<file path="config.mk">
export PLATFORM = asap7
export DESIGN_NAME = cordic_vector_iter
export DESIGN_NICKNAME = d
export VERILOG_FILES = /design/src/rtl/cordic_vector_iter.sv
export SDC_FILE = /design/constraint.sdc
export NUM_CORES = 1
export LEC_CHECK = 0
export ABC_AREA = 1
export BUFFER_PORTS_ARGS = -buffer_cell BUFx4_ASAP7_75t_R
export CORE_MARGIN = 1.2
export CORE_UTILIZATION = 55
export CORNER = BC
export CTS_CLUSTER_DIAMETER = 25
export CTS_CLUSTER_SIZE = 14
export DETAILED_ROUTE_END_ITERATION = 16
export PLACE_DENSITY = 0.77
export SLEW_MARGIN = 0
export SYNTH_ARGS = -nofsm -noshare
export SYNTH_HDL_FRONTEND = slang
export SYNTH_SLANG_ARGS = --single-unit
</file>
<file path="constraint.sdc">
# times in ps, capacitances in fF
create_clock -name clk_i -period 410 [get_ports clk_i]
set_clock_uncertainty 5 [all_clocks]
set_input_delay 41 -clock clk_i [delete_from_list [all_inputs] [get_ports clk_i]]
set_output_delay 41 -clock clk_i [all_outputs]
set_load 5 [all_outputs]
</file>
<file path="src/rtl/cordic_vector_iter.sv">
// Iterative vectoring-mode CORDIC: one micro-rotation per clock, returns the
// gain-scaled magnitude and the binary angle of an (x, y) vector.
module cordic_vector_iter #(
  parameter int unsigned BW_SHIFT_VALUE = 4,
  parameter int unsigned N_FRAC         = 15
) (
  input  logic                     clk_i,
  input  logic                     rst_i,
  input  logic                     valid_i,
  output logic                     ready_o,
  input  logic signed [N_FRAC:0]   x_i,
  input  logic signed [N_FRAC:0]   y_i,
  output logic                     valid_o,
  input  logic                     ready_i,
  output logic [N_FRAC+1:0]        mag_o,
  output logic signed [N_FRAC:0]   angle_o
);

  localparam int unsigned XW = N_FRAC + 3;
  localparam int unsigned ZW = N_FRAC + 1;
  localparam int unsigned MW = N_FRAC + 2;
  localparam int unsigned CW = BW_SHIFT_VALUE;

  localparam logic [ZW-1:0] Z_PI = {1'b1, N_FRAC'(0)};

  typedef enum logic [1:0] {
    S_IDLE,
    S_ITER,
    S_DONE
  } state_e;

  state_e                state_q, state_d;
  logic [CW-1:0]         cnt_q, cnt_d;
  logic signed [XW-1:0]  x_q, x_d;
  logic signed [XW-1:0]  y_q, y_d;
  logic [ZW-1:0]         z_q, z_d;
  logic [MW-1:0]         mag_q, mag_d;
  logic [ZW-1:0]         angle_q, angle_d;
  logic                  valid_q, valid_d;
  logic                  ready_q, ready_d;

  logic                  last_iter;
  logic signed [XW-1:0]  x_shift, y_shift;
  logic [ZW-1:0]         z_step;

  // atan(2^-i) in units of pi/2^N_FRAC; table is exact for N_FRAC=15 and scaled otherwise
  function automatic logic [ZW-1:0] atan_lut(input logic [CW-1:0] i);
    int     idx;
    longint base;
    idx = int'(i);
    case (idx)
      0:       base = 8192;
      1:       base = 4836;
      2:       base = 2555;
      3:       base = 1297;
      4:       base = 651;
      5:       base = 326;
      6:       base = 163;
      7:       base = 81;
      8:       base = 41;
      9:       base = 20;
      10:      base = 10;
      11:      base = 5;
      12:      base = 3;
      13:      base = 1;
      14:      base = 1;
      default: base = 0;
    endcase
    return ZW'((base <<< N_FRAC) >>> 15);
  endfunction

  assign last_iter = (cnt_q == {CW{1'b1}});
  assign x_shift   = x_q >>> cnt_q;
  assign y_shift   = y_q >>> cnt_q;
  assign z_step    = atan_lut(cnt_q);

  // State register and datapath flops
  always_ff @(posedge clk_i or negedge rst_i) begin
    if (!rst_i) begin
      state_q <= S_IDLE;
      cnt_q   <= '0;
      x_q     <= '0;
      y_q     <= '0;
      z_q     <= '0;
      mag_q   <= '0;
      angle_q <= '0;
      valid_q <= 1'b0;
      ready_q <= 1'b1;
    end else begin
      state_q <= state_d;
      cnt_q   <= cnt_d;
      x_q     <= x_d;
      y_q     <= y_d;
      z_q     <= z_d;
      mag_q   <= mag_d;
      angle_q <= angle_d;
      valid_q <= valid_d;
      ready_q <= ready_d;
    end
  end

  // Next-state logic
  always_comb begin
    state_d = state_q;
    case (state_q)
      S_IDLE:  if (valid_i) state_d = S_ITER;
      S_ITER:  if (last_iter) state_d = S_DONE;
      S_DONE:  if (ready_i) state_d = S_IDLE;
      default: state_d = S_IDLE;
    endcase
  end

  // Datapath and registered outputs
  always_comb begin
    cnt_d   = cnt_q;
    x_d     = x_q;
    y_d     = y_q;
    z_d     = z_q;
    mag_d   = mag_q;
    angle_d = angle_q;
    valid_d = (state_d == S_DONE);
    ready_d = (state_d == S_IDLE);

    case (state_q)
      S_IDLE: begin
        if (valid_i) begin
          cnt_d = '0;
          // Left half-plane vectors are rotated by pi so the micro-rotations converge
          if (x_i[N_FRAC]) begin
            x_d = -XW'(x_i);
            y_d = -XW'(y_i);
            z_d = Z_PI;
          end else begin
            x_d = XW'(x_i);
            y_d = XW'(y_i);
            z_d = '0;
          end
        end
      end
      S_ITER: begin
        cnt_d = cnt_q + CW'(1);
        if (!y_q[XW-1]) begin
          x_d = x_q + y_shift;
          y_d = y_q - x_shift;
          z_d = z_q + z_step;
        end else begin
          x_d = x_q - y_shift;
          y_d = y_q + x_shift;
          z_d = z_q - z_step;
        end
        if (last_iter) begin
          mag_d   = x_d[MW-1:0];
          angle_d = z_d;
        end
      end
      default: ;
    endcase
  end

  assign ready_o = ready_q;
  assign valid_o = valid_q;
  assign mag_o   = mag_q;
  assign angle_o = angle_q;

endmodule

</file>
# Yosys cells after proc, flatten, opt, wreduce, memory -nomap -nowiden
# Memories as Yosys holds them, arrays and structs flattened.
# Index checks and enable logic that the tools add are counted.
# totals
regBits	93
romBits	224
in_bits	36
out_inout_bits	35
memories	1
# classes
addsub	9
n_eq_ne	5
shift	2
mux	18
reduce_logical	5
# memory_table
memory	depth	width	rd	rd_clocked_by_memory_dff	wr	line_no	text
(no name shown)	16	14	1	0	0	51	case (idx)
# ops
operator	n
$mux W18	6
$pmux W18 S2	2
$mux W16	3
$add A18 B18 Y18	2
$neg A16 Y18	2
$sshr A18 B4 Y18	2
$sub A18 B18 Y18	2
$pmux W16 S2	1
$add A16 B16 Y16	1
$sub A16 B16 Y16	1
$pmux W4 S2	1
$mux W2	3
$pmux W2 S3	1
$add A4 B1 Y4 const B	1
$eq A2 B2 Y1 const B	2
$eq A4 B4 Y1 const B	1
$logic_not A2 Y1	2
$mux W4	1
$reduce_and A2 Y1	2
$eq A2 B1 Y1 const B	1
$ne A2 B2 Y1 const B	1
$reduce_bool A2 Y1	1

# Logic depth before layout (Yosys ltp)
# Gate-level depths: netlist of the first run.
# depth
ltp_word	4
ltp_mapped	25
ltp_nobuf	23

# Worst setup path after synthesis of the first run
# Ideal clock, no wire load.
# synth_path
path_kind	register to register
from	register cnt_q[0]
to	register z_q[12]
setup_ps	15.4
t_arrival_ps	398.5
required_time_ps	389.6
slack_ps	-8.9
path_stages_with_launch	20
path_buffers	4
synth_period_minus_slack_ps	418.9
cell_sequence	DFFASRHQNx1 > BUFx12f > BUFx6f > BUFx4f > BUFx2 > NAND2x1 > AND2x2 > AO32x1 > NOR2x1 > XOR2x2 > FAx1 > NOR2x1 > OA21x2 > AOI21x1 > AOI21x1 > OAI21x1 > AO21x1 > AO21x1 > XNOR2x2 > OAI21x1
# synth_between
elab_chain_cells	4
# synth_lines
element	line_no	text
from (decl)	33	logic [CW-1:0] cnt_q, cnt_d;
from (signal assigned)	91	cnt_q <= cnt_d;
$mem_v2 Z16 W14 (*)	-	
$add A16 B16 Y16 or $sub A16 B16 Y16 (tied branches)	145, 149	
$mux W16 (*)	142	if (!y_q[XW-1]) begin
$pmux W16 S2 (*)	124	case (state_q)
to (signal assigned)	94	z_q <= z_d;
to (decl)	36	logic [ZW-1:0] z_q, z_d;
# Every way passes the cells marked *; elsewhere a longest branch is shown, timed or not.
# A chain may end at the register's enable or synchronous reset.

# Final worst setup path of the first run
# layout_path
from	register cnt_q[1]
to	register x_q[14]
# layout_between
elab_chain_cells	4
# layout_lines
element	line_no	text
$sshr A18 B4 Y18 (*)	74	assign y_shift = y_q >>> cnt_q;
$add A18 B18 Y18 or $sub A18 B18 Y18 (tied branches)	143, 147	
$mux W18 (*)	142	
$pmux W18 S2 (*)	124	
to (signal assigned)	82	x_q <= '0;
to (signal assigned)	92	x_q <= x_d;
to (decl)	34	logic signed [XW-1:0] x_q, x_d;
# Marked as above.

==> run_results.csv, run 1 <==
group,metric,value,unit
floorplanning,core_area,384,sq um
timing,hold_violations,0,
detailed_routing,initialDrtViolationCount,253,
detailed_routing,drc,0,
cells_and_area,area_delta_synth_final,19.8,%
cells_and_area,seqCellArea,34.9,sq um
place,dpl_worst_slack,-15.5,ps
setup_path,max_stage_delay,45,ps
floorplanning,die-area,495,sq um
synth,synth.avg_cell_area,0.112,sq um
setup_path,reg2reg_from,"cnt_q[1]",
timing,rsz0062_at_grt,"true",
setup_path,regToRegSetupSlack,-16,ps
clock_tree,clkLatencyLatePin,56,ps
timing,drv_slew,0,
detailed_routing,routed_wl,5550,microns
cells_and_area,fill_cells,1919,
setup_path,worst_path_max_delay_cell,"DFFASRHQNx1",
synth,ys_seq_area_frac,0.161,
timing,fin_crit_sh,1.04,
synth,yosys-top-cells-count,"295 x INVx1, 260 x OAI21x1, 236 x AOI21x1",
cells_and_area,final_cells,2496,
global_routing,grt_usage,0.132,
timing,slew_headroom,0.493,
floorplanning,die_w,22.2,microns
cells_and_area,stdcell_area,259,sq um
clock_tree,clock_path_buffers,2,
floorplanning,dieHeight,22.2,microns
setup_path,path_common_cell,"AOI21x1",
setup_path,crit_fanout,17,
floorplanning,start_util,0.564,
global_routing,grt_overflow,0,
setup_path,worstRegToRegCells,22,
timing,setup_ws,-15.9,ps
synth,synth.most_common_cell,"INVx1",
run,maxCapViolCount,0,
synth,yosys.cell_types.count,41,
cells_and_area,multi_input_area,160,sq um
detailed_routing,drt-pass1-iter-count,4,
detailed_routing,viasPerCell,7.34,
synth,yosys_warnings,1,
place,gp_congestion,0.624,
global_routing,grt_pass1_vias,16522,
synth,synth_seq_cells,92,
clock_tree,cts_max_level,3,
global_routing,grt_start_max_net_pins,81,
synth,synthesis.area,217,sq um
cells_and_area,fin_nets,2387,
clock_tree,cts_buffers,9,
run_status,violations,"setup timing",
synth,synth_top_area_cell,"DFFASRHQNx1",
synth,synthArstFlopShare,1.00,
timing,maxClockFrequency,2.35,GHz
floorplanning,pin_count,71,
hold_path,hold_class,"in -> async",
timing,setup_violations,28,
place,portBuffers,70,
detailed_routing,routedWlPerCell,2.22,microns
setup_path,reg2reg_to,"x_q[14]",
cells_and_area,drive_gt1_frac,0.313,
clock_tree,cts_tree,"built",
setup_path,critPathRequiredTime,453,ps
synth,synth.area.top_cells,"DFFASRHQNx1 16%, OAI21x1 14%, AOI21x1 13%",
clock_tree,clock_sinks,92,
synth,synth_flop_cell,"DFFASRHQNx1",
detailed_routing,via_count,18333,
place,post-dp-hpwl,4420,microns
setup_path,worst_ep_arrival_time,469,ps
global_routing,grt_pass1_wl,8530,microns
place,placed_area,246,sq um
setup_path,path_cells,"BUFx10 -> INVx13 -> AOI21x1 -> INVx1 -> BUFx3 -> AOI21x1 -> OAI21x1 -> NAND2x1 -> NOR2x1 -> NAND2x1 -> NOR2x2 -> AOI21x1 -> NAND2x1 -> AOI21x1 -> NOR2x2 -> OAI21x1 -> NOR2x1 -> AOI21x1 -> AOI21x1 -> OR2x2 -> NAND2x2 -> AOI21x1",
floorplanning,rows,72,
place,dp_cells,2413,
setup_path,cp-start-kind,"flip-flop",
synth,synthCells,1940,
timing,tightest_slew,162,ps
synth,yosysTopAreaCellShare,0.161,
timing,fin_crit,426,ps
detailed_routing,final_antenna_net_count,0,
clock_tree,cts_root_buf,"BUFx4",
clock_tree,clk_pin_slew,26,ps
run_status,status,"complete, but fails checks",
cells_and_area,post-route-util,0.675,
setup_path,timing.critical_path.to_type,"flip-flop",
setup_path,path_class,"reg -> reg",
cells_and_area,num_antenna_cells,0,
per-stage QoR:
| step | setup TNS [ps] | hold WS, ps |
|---|---|---|
| final | -258 | 6.27 |
| after global routing | -603 | 3.86 |
| after CTS | -23.0 | 0.764 |
| after detailed placement | -222 | 33.9 |
| after global placement | -51.4 | 34.3 |
| after floorplan | 0 | 10.2 |
how the worst max path moves through the flow:
stage / startpoint / slack, ps / to
after floorplan: cnt_q[0] / 0.7 / z_q[12]
after global placement: cnt_q[0] / -8 / mag_o[14]
after detailed placement: cnt_q[0] / -16 / mag_o[14]
after CTS: cnt_q[1] / -4 / x_q[14]
after global routing: cnt_q[1] / -23 / x_q[14]
final: cnt_q[1] / -16 / x_q[14]
sequential cells by signal (all words and copies together) (netlist names):
name / count
z_q: 16
angle_o: 16
mag_o: 17
cnt_q: 4
x_q: 18
state_q: 2
ready_o: 1
y_q: 18
what timing repair did:
action,in CTS,in global routing
setup endpoints to repair,37,43
hold buffers,4,1
setup buffers,20,33
hold endpoints to repair,15,11
resized for setup,47,49
cloned,8,1
pin swaps,53,89
critical path, delay by kind of cell (launching register included):
family	cells	cell delay (ps)
AND/OR/NAND/NOR	9	146
AO/OA/AOI/OAI	9	138
buffers and inverters	4	61
flip-flops	1	45
cell families after synthesis:
family | after synthesis | share of synthesized area
AO/OA/AOI/OAI | 705 | 0.368
XOR/XNOR | 58 | 0.0430
adder cells (fa/ha/maj) | 5 | 0.00438
buffers and inverters | 403 | 0.112
flip-flops | 92 | 0.161
other | 1 | 0.000202
AND/OR/NAND/NOR | 676 | 0.310
routing by layer:
layer  track usage  wire length, microns  vias up
M5          0.0178                    79        2
M7               0                     0        -
M1               -                     -     7016
M6               0                     0        0
M3           0.278                  2840     1233
M4          0.0324                   731       70
M2           0.307                  1890    10012
cell type report:
type	instances	area share
Clock inverter	5	0.00275
Clock buffer	11	0.00472
Tie cell	92	0.0155
Inverter	306	0.0542
Tap cell	144	0.0162
Timing Repair Buffer	398	0.153
Multi-Input combinational cell	1444	0.618
Sequential cell	92	0.134
Timing Repair inverter	4	0.00169
cell usage in the layout (no fill, tap or decap), types with 49 or more instances in the layout:
master,synthesis,routed
INVx1,295,280
BUFx3,11,277
OAI21x1,260,260
AOI21x1,236,236
NOR2x1,229,210
NAND2x1,211,193
AO21x1,106,104
DFFASRHQNx1,92,92
TIEHIx1,1,92
BUFx4,0,79
AND2x2,73,69
XOR2x2,49,49
Power of run 1 is left out: the tool's default activity adds up to more than one toggle a clock period on the data nets, which glitch-free logic cannot reach.
==> run 2, diff against run 1 <==
==> constraint.sdc (replaced) <==
# times in ps, capacitances in fF
create_clock -name clk_i -period 410 [get_ports clk_i]
set_clock_uncertainty 5 [all_clocks]
set_input_delay 20.5 -clock clk_i [delete_from_list [all_inputs] [get_ports clk_i]]
set_output_delay 20.5 -clock clk_i [all_outputs]
set_load 5 [all_outputs]
==> run_results.csv, run 2 (synthesis results as in run 1) <==
group,metric,value,unit
setup_path,startpoint,"cnt_q[0]",
timing,setup_ws,-15.5,ps
timing,fin_crit_sh,1.04,
timing,slew_headroom,0.502,
timing,hold_violations,0,
clock_tree,clk_pin_slew,22,ps
clock_tree,cts_root_buf,"BUFx4",
global_routing,grt_usage,0.131,
global_routing,grt-busiest-layer,"M2",
run_status,status,"complete, but fails checks",
setup_path,regToRegSetupSlack,-15,ps
floorplanning,dieHeight,22.2,microns
floorplanning,core_area,384,sq um
floorplanning,die_w,22.2,microns
setup_path,crit_fanout,6,
floorplanning,pin_count,71,
timing,fin_crit,425,ps
clock_tree,clkLatencyLatePin,57,ps
global_routing,grt_pass1_vias,16466,
detailed_routing,final_antenna_net_count,0,
timing,maxClockFrequency,2.35,GHz
detailed_routing,routedWlPerCell,2.24,microns
timing,drv_slew,0,
detailed_routing,viasPerCell,7.30,
detailed_routing,drc,0,
timing,rsz0062_at_grt,"true",
clock_tree,cts_buffers,9,
detailed_routing,via_count,18472,
cells_and_area,final_cells,2529,
setup_path,reg2reg_to,"mag_o[14]",
global_routing,grtUsagem2,0.305,
cells_and_area,num_antenna_cells,0,
global_routing,grt_pass1_wl,8450,microns
hold_path,hold_class,"in -> reg",
cells_and_area,fin_nets,2420,
run_status,violations,"setup timing",
floorplanning,die-area,495,sq um
setup_path,timing.critical_path.to_type,"flip-flop",
place,portBuffers,70,
place,gp_congestion,0.649,
clock_tree,clock_path_buffers,2,
global_routing,grt_overflow,0,
cells_and_area,layout_common_cells,"279 x INVx1, 269 x BUFx3, 260 x OAI21x1",
cells_and_area,area_delta_synth_final,21.8,%
clock_tree,clock_sinks,92,
place,dp_cells,2410,
clock_tree,cts_max_level,3,
global_routing,use_m3,0.277,
setup_path,cp-endpoint,"mag_o[14]",
detailed_routing,initialDrtViolationCount,323,
setup_path,cp-start-kind,"flip-flop",
run,maxCapViolCount,0,
setup_path,critPathRequiredTime,447,ps
timing,tightest_slew,159,ps
detailed_routing,routed_wl,5680,microns
global_routing,m4_usage,0.0301,
setup_path,worstRegToRegCells,23,
cells_and_area,layout.cells.most_common,"INVx1",
place,post-dp-hpwl,4450,microns
setup_path,reg2reg_from,"cnt_q[0]",
setup_path,worst_ep_arrival_time,462,ps
place,placed_area,246,sq um
clock_tree,cts_tree,"built",
setup_path,path_class,"reg -> reg",
cells_and_area,stdcell_area,264,sq um
floorplanning,rows,72,
cells_and_area,drive_gt1_frac,0.326,
floorplanning,start_util,0.564,
global_routing,grt_start_max_net_pins,53,
timing,setup_violations,25,
detailed_routing,drt-pass1-iter-count,5,
run 2: cell types whose count changed in the layout (fill, tap and decap cells not counted), moves of 2 or more:
cell     previous run  this run
BUFx4f              1         3
BUFx2               6        26
BUFx4              79        81
BUFx6f             34        50
NOR3x1             19        17
NOR2x2             46        52
NOR3x2              0         2
AND2x2             69        67
BUFx3             277       269
NOR2x1            210       204
BUFx12f             8        12
AND2x4              4         6
run 2: worst min-delay path by stage:
stage / startpoint / end / cells past startpoint
2_1_floorplan: rst_i / ready_o / 0
3_3_place_gp: rst_i / y_q[12] / 1
3_5_place_dp: rst_i / y_q[16] / 1
4_1_cts: ready_i / state_q[1] / 5
5_1_grt: x_i[3] / x_q[3] / 4
6_report: ready_i / state_q[1] / 5
run 2: final cells by class:
class	instances	area [sq um]
Clock buffer	10	0.991
Clock inverter	6	0.787
Fill cell	1840	121
Inverter	306	14.0
Multi-Input combinational cell	1444	161
Sequential cell	92	34.9
Tap cell	144	4.20
Tie cell	92	4.02
Timing Repair Buffer	432	43.7
Timing Repair inverter	3	0.335
run 2: stage by stage:
step            util  setup WS (ps)  hold WS, ps  setup TNS [ps]
2_1_floorplan      -          0.699        -10.3               0
3_3_place_gp   0.641          -8.92         32.8           -54.5
3_5_place_dp   0.641          -14.4         30.5            -202
4_1_cts        0.659          -6.02        0.241           -50.0
5_1_grt        0.686          -25.5        0.775            -561
6_report       0.686          -15.5         3.91            -239
run 2: metal layers:
layer	routed length [microns]	share of wire
M2	1910	0.34
M7	0	0
M6	0	0
M5	103	0.018
M3	2900	0.51
M4	770	0.14
run 2: worst max-delay path: stages (launching register included):
cell and delay (ps):
DFFASRHQNx1 49, BUFx3 19, BUFx6f 17, BUFx12f 16
AND2x4 16, OAI21x1 17, INVx2 11, OAI21x1 12
AOI21x1 13, NOR2x2 10, NOR2x1 11, NAND2x2 21
NOR2x2 16, AOI21x1 21, NAND2x1 14, AOI21x1 16
NOR2x2 16, OAI21x1 20, NOR2x1 13, AOI21x1 19
AOI21x1 14, AOI21x1 12, NAND2x1 13, OAI21x1 10
run 2: what timing repair did:
action,4_1_cts,5_1_grt
hold endpoints to repair,58,2
setup buffers,16,55
gates cloned,4,5
resized for setup,29,98
hold buffers,23,2
setup endpoints to repair,36,41
pin swaps,53,124
Power of run 2 is left out for the same reason.
==> run 3, diff against run 2 <==
- HOLD_SLACK_MARGIN: unset -> 2.0
- MAX_ROUTING_LAYER: unset -> M5
==> run_results.csv, run 3 (synthesis results as in run 1) <==
group,metric,value,unit
setup_path,worst_ep_arrival_time,454,ps
clock_tree,clock_sinks,92,
cells_and_area,area_delta_synth_final,19.8,%
cells_and_area,multi_input_area,159,sq um
place,gp_congestion,0.718,
cells_and_area,drive_gt1_frac,0.311,
floorplanning,die-area,495,sq um
setup_path,critPathRequiredTime,446,ps
timing,fin_crit_sh,1.02,
cells_and_area,layout_common_cells,"285 x INVx1, 284 x BUFx3, 260 x OAI21x1",
setup_path,crit_fanout,25,
timing,rsz0062_at_grt,"true",
clock_tree,clk_pin_slew,24,ps
detailed_routing,viasPerCell,7.33,
timing,hold_violations,0,
detailed_routing,initialDrtViolationCount,250,
detailed_routing,routedWlPerCell,2.22,microns
floorplanning,pin_count,71,
setup_path,path_class,"reg -> reg",
timing,fin_crit,417,ps
floorplanning,rows,72,
cells_and_area,seqCellArea,34.9,sq um
timing,maxClockFrequency,2.40,GHz
global_routing,grt_overflow,0,
floorplanning,die_w,22.2,microns
clock_tree,cts_root_buf,"BUFx4",
clock_tree,cts_buffers,9,
timing,drv_slew,0,
clock_tree,cts_tree,"built",
clock_tree,clock_path_buffers,2,
timing,setup_ws,-7.38,ps
cells_and_area,post-route-util,0.675,
floorplanning,start_util,0.564,
place,dpl_worst_slack,-5.60,ps
run,maxCapViolCount,0,
global_routing,grt_pass1_vias,16774,
clock_tree,clkLatencyLatePin,55,ps
cells_and_area,num_antenna_cells,0,
cells_and_area,layout.cells.most_common,"INVx1",
detailed_routing,routed_wl,5590,microns
run_status,status,"complete, but fails checks",
setup_path,timing.critical_path.to_type,"flip-flop",
place,post-dp-hpwl,4440,microns
cells_and_area,fin_nets,2409,
hold_path,hold_class,"in -> reg",
timing,slew_headroom,0.477,
floorplanning,dieHeight,22.2,microns
timing,setup_violations,22,
detailed_routing,drt-pass1-iter-count,4,
setup_path,regToRegSetupSlack,-7,ps
detailed_routing,drc,0,
timing,tightest_slew,167,ps
place,portBuffers,70,
detailed_routing,via_count,18455,
global_routing,grt_start_max_net_pins,53,
cells_and_area,fill_cells,1880,
setup_path,cp-start-kind,"flip-flop",
run_status,violations,"setup timing",
global_routing,grt_pass1_wl,8640,microns
global_routing,grt_usage,0.173,
detailed_routing,final_antenna_net_count,0,
clock_tree,cts_max_level,3,
floorplanning,core_area,384,sq um
-- run 3: area by class of cell --
type / instances / area share
multi-input combinational: 1444 / 0.613
sequential: 92 / 0.134
clock buffer: 10 / 0.00422
timing repair buffer: 423 / 0.158
timing repair inverter: 1 / 0.000337
tap: 144 / 0.0162
tie: 92 / 0.0155
inverter: 306 / 0.0537
clock inverter: 6 / 0.00489
-- run 3: final timing paths --
check / startpoint / endpoint / cells past startpoint
setup / recovery: cnt_q[0] / mag_o[14] / 24
max in group asynchronous: rst_i / z_q[10] / 5
min in group asynchronous: rst_i / y_q[11] / 4
setup reg to reg: cnt_q[0] / mag_o[14] / 24
hold reg to reg: mag_o[9] / mag_o[9] / 1
hold / removal: x_i[15] / y_q[4] / 5
-- run 3: metrics by stage --
stage / cell area (sq um) / setup TNS, ps / instances / hold slack (ps)
after floorplan: 221 / 0 / 2031 / -10.3
after global placement: 246 / -0.327 / 2414 / 33.9
after detailed placement: 246 / -30.5 / 2414 / 34.4
after CTS: 254 / -0.127 / 2474 / 2.64
after global routing: 259 / -394 / 2518 / 2.94
final: 259 / -95.7 / 2518 / 5.87
-- run 3: metal layers --
metal	track usage	wire [microns]	up-vias
M1	-	-	7063
M2	0.306	1870	10069
M3	0.283	2880	1242
M4	0.0310	723	81
M5	0.0229	106	0
M6	-	0	0
M7	-	0	-
-- run 3: repair_timing --
action,4_1_cts,5_1_grt
resized for setup,23,37
hold buffers,24,0
pin swaps,22,32
gates cloned,2,0
hold endpoints to repair,55,0
setup endpoints to repair,31,40
setup buffers,18,44
-- run 3: worst max-delay path, stage by stage, from the launching register on --
cell and delay (ps):
DFFASRHQNx1 45, BUFx6f 21, BUFx12f 20, NAND2x2 17, NOR2x1 15, AO21x1 21
NOR2x1 10, NAND2x1 11, NAND2x2 15, NAND2x2 10, NOR2x2 13, NAND2x2 9
NOR2x1 14, AOI21x1 13, BUFx6f 18, NOR2x2 9, INVx1 7, AOI21x1 19
NOR2x2 21, NAND2x2 14, OAI21x1 10, AOI21x1 14, OR2x2 17, NAND2x1 10
OAI21x1 11
Power of run 3 is left out for the same reason.
